--- config.mk ---
export PLATFORM = asap7
export DESIGN_NAME = dallanma_ongoru_birimi
export DESIGN_NICKNAME = d
export VERILOG_FILES = /design/src/rtl/dallanma_ongoru_birimi.sv
export SDC_FILE = /design/constraint.sdc
export NUM_CORES = 2
export LEC_CHECK = 0
export BUFFER_PORTS_ARGS = -buffer_cell BUFx4_ASAP7_75t_R
export CORE_MARGIN = 1
export CORE_UTILIZATION = 35
export CORNER = TC
export DETAILED_ROUTE_END_ITERATION = 8
export GPL_ROUTABILITY_DRIVEN = 0
export PLACE_DENSITY = 0.64
export SYNTH_ARGS = -nofsm -noshare
export SYNTH_HDL_FRONTEND = slang
export SYNTH_SLANG_ARGS = --single-unit
export TNS_END_PERCENT = 10
--- constraint.sdc ---
# times in ps, capacitances in fF
create_clock -name clk_g -period 6820 [get_ports clk_g]
set_clock_uncertainty 5 [all_clocks]
set_input_delay 1023 -clock clk_g [delete_from_list [all_inputs] [get_ports clk_g]]
set_output_delay 1023 -clock clk_g [all_outputs]
set_load 1 [all_outputs]
--- src/rtl/dallanma_ongoru_birimi.sv ---
// Branch resolution unit with a direct-mapped BTB and 2-bit saturating predictor.
// The fetch side gets a registered taken/target prediction. The execute side
// resolves control micro-ops combinationally, then trains the table and the counters.
module dallanma_ongoru_birimi #(
  parameter int XLEN         = 32,
  parameter int GIRDI_SAYISI = 16
) (
  input  logic            clk_g,
  input  logic            rst_g,
  input  logic            ongoru_gecerli_g,
  input  logic [XLEN-1:0] ongoru_ps_g,
  output logic            ongoru_gecerli_c,
  output logic            ongoru_atla_c,
  output logic [XLEN-1:0] ongoru_hedef_c,
  input  logic            cozum_gecerli_g,
  input  logic [7:0]      islev_kodu_g,
  input  logic [XLEN-1:0] ps_g,
  input  logic [XLEN-1:0] islec1_g,
  input  logic [XLEN-1:0] islec2_g,
  input  logic [XLEN-1:0] anlik_g,
  input  logic            tahmin_atla_g,
  input  logic [XLEN-1:0] tahmin_hedef_g,
  output logic [XLEN-1:0] jal_sonuc_c,
  output logic            dallanma_sonuc_c,
  output logic [XLEN-1:0] ps_c,
  output logic            yanlis_tahmin_c,
  output logic [XLEN-1:0] duzeltme_ps_c,
  output logic [31:0]     dallanma_sayisi_c,
  output logic [31:0]     yanlis_sayisi_c
);

  localparam int IDX = $clog2(GIRDI_SAYISI);
  localparam int TAG = XLEN - 2 - IDX;

  // Micro-op codes shared with the decoder.
  localparam logic [7:0] OP_JAL  = 8'h30;
  localparam logic [7:0] OP_JALR = 8'h31;
  localparam logic [7:0] OP_BEQ  = 8'h32;
  localparam logic [7:0] OP_BNE  = 8'h33;
  localparam logic [7:0] OP_BLT  = 8'h34;
  localparam logic [7:0] OP_BGE  = 8'h35;
  localparam logic [7:0] OP_BLTU = 8'h36;
  localparam logic [7:0] OP_BGEU = 8'h37;

  // Table storage; the reset clears every entry, so it lives in flops.
  logic            valid_reg   [GIRDI_SAYISI];
  logic [TAG-1:0]  tag_reg     [GIRDI_SAYISI];
  logic [XLEN-1:0] target_reg  [GIRDI_SAYISI];
  logic [1:0]      ctr_reg     [GIRDI_SAYISI];
  logic            sicrama_reg [GIRDI_SAYISI];

  logic            is_ctrl, is_jump, taken;
  logic [XLEN-1:0] target, ps_arti4;

  assign ps_arti4 = ps_g + XLEN'(4);

  // Decode the op, evaluate the branch condition and compute the target.
  always_comb begin
    is_ctrl = 1'b0;
    is_jump = 1'b0;
    taken   = 1'b0;
    target  = '0;
    if (cozum_gecerli_g) begin
      case (islev_kodu_g)
        OP_JAL:  begin is_ctrl = 1'b1; is_jump = 1'b1; taken = 1'b1; target = ps_g + islec2_g; end
        OP_JALR: begin
          is_ctrl = 1'b1; is_jump = 1'b1; taken = 1'b1;
          target  = (islec1_g + islec2_g) & {{(XLEN-1){1'b1}}, 1'b0};
        end
        OP_BEQ:  begin is_ctrl = 1'b1; taken = (islec1_g == islec2_g); target = ps_g + anlik_g; end
        OP_BNE:  begin is_ctrl = 1'b1; taken = (islec1_g != islec2_g); target = ps_g + anlik_g; end
        OP_BLT:  begin is_ctrl = 1'b1; taken = ($signed(islec1_g) <  $signed(islec2_g)); target = ps_g + anlik_g; end
        OP_BGE:  begin is_ctrl = 1'b1; taken = ($signed(islec1_g) >= $signed(islec2_g)); target = ps_g + anlik_g; end
        OP_BLTU: begin is_ctrl = 1'b1; taken = (islec1_g <  islec2_g); target = ps_g + anlik_g; end
        OP_BGEU: begin is_ctrl = 1'b1; taken = (islec1_g >= islec2_g); target = ps_g + anlik_g; end
        default: ;
      endcase
    end
  end

  assign dallanma_sonuc_c = taken;
  assign ps_c             = target;
  assign jal_sonuc_c      = is_jump ? ps_arti4 : '0;
  assign yanlis_tahmin_c  = is_ctrl && ((taken != tahmin_atla_g) || (taken && (target != tahmin_hedef_g)));
  assign duzeltme_ps_c    = !is_ctrl ? '0 : (taken ? target : ps_arti4);

  // Fetch-side lookup and execute-side update addressing.
  logic [IDX-1:0] lk_idx, up_idx;
  logic [TAG-1:0] lk_tag, up_tag;
  logic           lk_atla, up_hit;

  assign lk_idx  = ongoru_ps_g[IDX+1:2];
  assign lk_tag  = ongoru_ps_g[XLEN-1:IDX+2];
  assign up_idx  = ps_g[IDX+1:2];
  assign up_tag  = ps_g[XLEN-1:IDX+2];
  assign lk_atla = valid_reg[lk_idx] && (tag_reg[lk_idx] == lk_tag) &&
                   (sicrama_reg[lk_idx] || ctr_reg[lk_idx][1]);
  assign up_hit  = valid_reg[up_idx] && (tag_reg[up_idx] == up_tag);

  // Train the table on every control op: hits move the counter, taken misses allocate.
  always_ff @(posedge clk_g or posedge rst_g) begin
    if (rst_g) begin
      for (int i = 0; i < GIRDI_SAYISI; i++) begin
        valid_reg[i]   <= 1'b0;
        tag_reg[i]     <= '0;
        target_reg[i]  <= '0;
        ctr_reg[i]     <= 2'b00;
        sicrama_reg[i] <= 1'b0;
      end
    end else if (is_ctrl) begin
      if (up_hit) begin
        if (taken) begin
          ctr_reg[up_idx]    <= (ctr_reg[up_idx] == 2'b11) ? 2'b11 : ctr_reg[up_idx] + 2'd1;
          target_reg[up_idx] <= target;
        end else begin
          ctr_reg[up_idx]    <= (ctr_reg[up_idx] == 2'b00) ? 2'b00 : ctr_reg[up_idx] - 2'd1;
        end
        sicrama_reg[up_idx] <= is_jump;
      end else if (taken) begin
        valid_reg[up_idx]   <= 1'b1;
        tag_reg[up_idx]     <= up_tag;
        target_reg[up_idx]  <= target;
        ctr_reg[up_idx]     <= 2'b10;
        sicrama_reg[up_idx] <= is_jump;
      end
    end
  end

  // Register the prediction; nonblocking reads give the pre-update entry contents.
  always_ff @(posedge clk_g or posedge rst_g) begin
    if (rst_g) begin
      ongoru_gecerli_c <= 1'b0;
      ongoru_atla_c    <= 1'b0;
      ongoru_hedef_c   <= '0;
    end else begin
      ongoru_gecerli_c <= ongoru_gecerli_g;
      if (ongoru_gecerli_g) begin
        ongoru_atla_c  <= lk_atla;
        ongoru_hedef_c <= lk_atla ? target_reg[lk_idx] : ongoru_ps_g + XLEN'(4);
      end
    end
  end

  // Saturating statistics counters.
  always_ff @(posedge clk_g or posedge rst_g) begin
    if (rst_g) begin
      dallanma_sayisi_c <= '0;
      yanlis_sayisi_c   <= '0;
    end else begin
      if (is_ctrl && (dallanma_sayisi_c != 32'hFFFF_FFFF))
        dallanma_sayisi_c <= dallanma_sayisi_c + 32'd1;
      if (yanlis_tahmin_c && (yanlis_sayisi_c != 32'hFFFF_FFFF))
        yanlis_sayisi_c <= yanlis_sayisi_c + 32'd1;
    end
  end

endmodule
# After elaboration in Yosys (flattened, before gate mapping)
# Index checks and enable logic that the tools add are counted.
# Widths: inputs -> output; s select.
[totals]
regBits = 1090
[op_classes]
n_addsub = 9
n_lt_le_gt_ge = 7
n_eq_ne = 17
mux = 56
n_bitwise = 7
reduce_logical = 18
[op_table]
columns = ["cell", "n"]
rows = [
  ["$bwmux 512", 1],
  ["$bwmux 416", 1],
  ["$mux 32", 11],
  ["$bmux 26 s4", 2],
  ["$mux 26", 5],
  ["$bmux 32 s4", 1],
  ["$demux 32 s4", 1],
  ["$demux 26 s4", 1],
  ["$add 32x32->32", 3],
  ["$pmux 32 s3", 1],
  ["$add 32x1->32 const B", 2],
  ["$add 32x3->32 const B", 2],
  ["$bwmux 32", 2],
  ["$eq 8x6->1 const B", 8],
  ["$ge 32x32->1", 2],
  ["$lt 32x32->1", 2],
  ["$ne 32x32->1", 2],
  ["$ne 32x32->1 const B", 2],
  ["$eq 26x26->1", 2],
  ["$eq 32x32->1", 1],
  ["$mux 16", 2],
  ["$or 16x16->16", 2],
  ["$and 16x16->16", 1],
  ["$bmux 2 s4", 2],
  ["25 further kinds", 55],
]

# Longest topological paths before layout
[depth]
word_depth = 9
ltp_mapped = 26
mapped_depth_nobuf = 21

# Worst setup path before layout
# Ideal clock, no wire load.
[synth_path]
path_type = "input -> output"
from = "in islev_kodu_g[4]"
to = "out yanlis_tahmin_c"
arrival_ps = 1708.9
path_slack_ps = 4083.1
stages = 22
path_buffers = 5
cell_sequence = "INVx1 -> OR5x1 -> BUFx3 -> OR3x1 -> BUFx3 -> BUFx3 -> AND2x2 -> AO21x1 -> FAx1 -> NAND2x1 -> OA211x2 -> BUFx2 -> XOR2x2 -> OR5x1 -> OR5x1 -> OR4x1 -> OR5x1 -> AOI211x1 -> AND5x1 -> AND5x2 -> BUFx6f -> NOR2x2"
[synth_via]
elab_chain_cells = 8
elab_cells_between_ends = 22
classes_between = "eq/ne: 10; mux: 6; reduce/logical: 6"
[synth_rtl]
columns = ["element", "line_no", "rtl"]
rows = [
  ["start: declaration", "16", "input logic [7:0] islev_kodu_g,"],
  ["$eq 8x6->1", "64", "case (islev_kodu_g)"],
  ["$reduce_or 6->1 (no source line)", "n/a", ""],
  ["$pmux 32 s3", "64", ""],
  ["$mux 32", "63", "if (cozum_gecerli_g) begin"],
  ["$ne 32x32->1", "84", "assign yanlis_tahmin_c = is_ctrl && ((taken != tahmin_atla_g) || (taken && (target != tahmin_hedef_g)));"],
  ["$logic_and 1x1->1", "84", ""],
  ["$logic_or 1x1->1", "84", ""],
  ["$logic_and 1x1->1 *", "84", ""],
  ["end: declaration", "26", "output logic yanlis_tahmin_c,"],
]
# Mark *: on every way between the ends. The rest lies on a longest branch, timed or not.

# Worst setup path in the final report
# Ends and elaborated chain as after synthesis.

==> metrics.md <==
| Metric | Value |
|---|---|
| Final setup vio count | `0` |
| Via-to-Cell Ratio | `approximately 8.9` |
| Commonest non-fill, non-tap cells in the layout | `DFFASRHQNx1 (1090), TIEHIx1 (1090), AO21x1 (1014), NAND2x1 (736), NOR2x1 (607)` |
| Diodes inserted | `0` |
| Maxcap violations | `0` |
| # nets final | `slightly below 9000` |
| Final wirelength | `34.3 mm` |
| Critical Setup Path Class | `in -> out` |
| RSZ-0062 raised after global routing | `no` |
| First-pass DRT Iterations | `6` |
| Critical R2R Launch | `tag_reg[126]$_DFFE_PP0P_` |
| Violated checks | `max-slew violations` |
| Stages on worst setup path | `22` |
| Total core area | `between 2000 and 3000 um^2` |
| Place WS | `3817 ps` |
| Placed Area | `between 1000 and 1500 um^2` |
| GRT overflow | `0` |
| R2r worst-path depth | `12` |
| Min-delay src | `valid_reg[7]$_DFFE_PP0P_` |
| Crit Reg-Reg Endpoint | `tag_reg[66]$_DFFE_PP0P_` |
| Pin count of the biggest net entering global routing | `~160` |
| Distinct cells, synth | `56` |
| Share of layout cells above drive strength 1 | `0.305` |
| Max reg flops | `between 500 and 600` |
| Clock slew at reported path FFs | `approximately 15 ps` |
| Hold Violations, Final | `0` |
| Slowest cell delay on critical path | `approximately 120 ps` |
| Fraction of registers with async set or reset after synthesis | `1.00` |
| Layout area overhead | `9.87%` |
| Syn_area_per_cell | `0.138 um^2` |
| Warnings from Yosys | `1` |
| Std cell rows | `201` |
| Seq cells post-synth | `1090` |
| Slowest-stage cell, CP | `OR3x1` |
| Via count | `slightly above 80000` |
| HP Class | `reg -> reg` |
| Critical-path cell list | `BUFx4 > INVx1 > OR5x1 > OR3x1 > AND2x2 > AO21x1 > FAx1 > INVx1 > AND3x1 > OA211x2 > OR2x2 > AO211x2 > AO211x2 > NAND3x1 > AOI211x1 > OR4x1 > XNOR2x1 > AND5x1 > AND5x1 > AND5x2 > NOR2x2 > BUFx4` |
| Post-route cell area | `roughly 1100 um^2` |
| First-pass GRT wire length | `roughly 48 mm` |
| Starting Density | `0.352` |
| Run status | `finished, violations left` |
| Ys flop type | `DFFASRHQNx1` |
| Final-report max-slew violation count | `16` |
| Core Util, Final | `0.387` |
| CP required | `5792 ps` |
| Mapped Area | `1040 um^2` |
| Top delay family on crit path | `simple AND/OR/NAND/NOR gates` |
| Crit-path max FO | `32` |
| Tcrit/Tclk final | `0.442` |
| All-Layer GR Usage | `0.123` |
| Setup tns final | `0 ps` |
| Post-route DRC violation count | `0` |
| TritonCTS buffer count | `between 60 and 70` |
| # fillers | `between 10000 and 15000` |
| Cts hold-fix bufs | `0` |
| FF-to-FF setup slack | `6032 ps` |
| CTS tree | `done` |
| Min Tclk post-route | `just over 3000 ps` |
| Final ANT Viol Nets | `0` |
| Clock Path Buffers | `3` |
| Post-CTS Setup Repair Bufs | `0` |
| H-Tree Depth | `3` |
| Vias in the first global route | `between 60000 and 70000` |
| Root Buffer | `BUFx16f` |
| Setup slack after layout | `3804 ps` |
| Worst-skew pair later-pin latency | `~110 ps` |
| Die X | `56.5 um` |
| CP Capture Type | `output pin` |
| # clock sinks | `between 1000 and 1500` |
| CP bufs+invs | `4` |
| Slew margin rel. | `-0.0110` |
| Initial DRC Count | `around 2300` |
| Fmax | `about 330 MHz` |
| Actual slew at the worst max-slew pin | `324 ps` |
| Die height | `56.5 um` |
| Worst Path Arrival | `approximately 2000 ps` |
| Total power | `between 0.4 and 0.5 mW` |
| P_leak | `965 nW` |
| Sequential area share after synthesis | `0.397` |
| Ports | `around 400` |
| Routed wire per std cell | `between 3 and 4 um` |
| DP HPWL | `around 22 mm` |
| Cell count after synthesis | `7565` |
| Port buffer count | `400` |
| Hold EP | `valid_reg[7]$_DFFE_PP0P_` |
| PwrDens | `between 300 and 400 nW/um^2` |
| Die area | `3190 um^2` |
| Hold Crit Depth | `1` |
| VDD IR max | `~0.00037 V` |
| Post-CTS sizing | `0` |
| CP Launch Type | `input pin` |
==> Yosys cell counts, drive strengths merged (66+ instances only) <==
cell | count | area [um^2]
OR4 | 94 | 9.67
OAI21 | 76 | 8.86
AND3 | 154 | 13.5
OR3 | 225 | 19.7
NAND2 | 736 | 64.4
INV | 422 | 18.5
OR2 | 86 | 7.52
OA211 | 361 | 42.1
XNOR2 | 182 | 29.6
OA21 | 538 | 54.9
AND4 | 100 | 10.2
BUF | 688 | 51.6
NOR2 | 610 | 53.5
DFFASRHQN | 1090 | 413
OA22 | 76 | 11.1
AOI21 | 66 | 7.70
OA222 | 148 | 25.9
AND2 | 446 | 39.0
AO21 | 1015 | 88.8
==> report_power, final <==
part | internal (mW) | switching [mW] | total, mW
Clock | 0.110 | 0.0738 | 0.184
Sequential | 0.160 | 0.000788 | 0.161
Combinational | 0.0288 | 0.0434 | 0.0728
==> cell type report <==
| class | instances | area, um^2 | share of cell area |
|---|---|---|---|
| Tie cell | 1090 | 47.7 | 0.0417 |
| Tap cell | 605 | 17.6 | 0.0154 |
| Clock inverter | 22 | 3.32 | 0.00291 |
| Multi-Input combinational cell | 5364 | 557 | 0.487 |
| Timing Repair Buffer | 510 | 52.5 | 0.0459 |
| Clock buffer | 92 | 33.0 | 0.0289 |
| Sequential cell | 1090 | 413 | 0.362 |
| Inverter | 422 | 18.7 | 0.0163 |
==> metal layers <==
metal / vias to the layer above / wire length, um / track usage
M3: 7291 / 16000 / 0.242
M5: 24 / 916 / 0.0220
M4: 499 / 5660 / 0.0550
M1: 27200 / - / -
M6: 14 / 30 / 0.000666
M7: - / 47 / 0.00141
M2: 47000 / 11600 / 0.286
==> stage by stage <==
step	instances	hold slack, ps
2_1_floorplan	8654	51.8
3_3_place_gp	9080	54.4
3_5_place_dp	9080	54.0
4_1_cts	9194	54.2
5_1_grt	9195	55.3
6_report	9195	54.5
==> how the worst max path moves through the flow <==
stage,startpoint,to
floorplan,rst_g,ctr_reg[0]$_DFFE_PP0P_
global placement,islev_kodu_g[4],yanlis_tahmin_c
detailed placement,islev_kodu_g[4],yanlis_tahmin_c
CTS,islev_kodu_g[4],yanlis_tahmin_c
global route,islev_kodu_g[4],yanlis_tahmin_c
finish,islev_kodu_g[4],yanlis_tahmin_c
==> cell families (layout without fill, tap and decap cells) <==
group                    count (synthesis)  after routing  share of synthesized area
adder cells (fa/ha/maj)                 63             63                    0.00809
XOR/XNOR                               246            246                     0.0384
other                                    1           1090                  0.0000420
flip-flops                            1090           1090                      0.397
AO/OA/AOI/OAI                         2537           2537                      0.270
buffers and inverters                 1110           1046                     0.0674
AND/OR/NAND/NOR                       2518           2518                      0.219
Power figures use the tool's default switching activity.
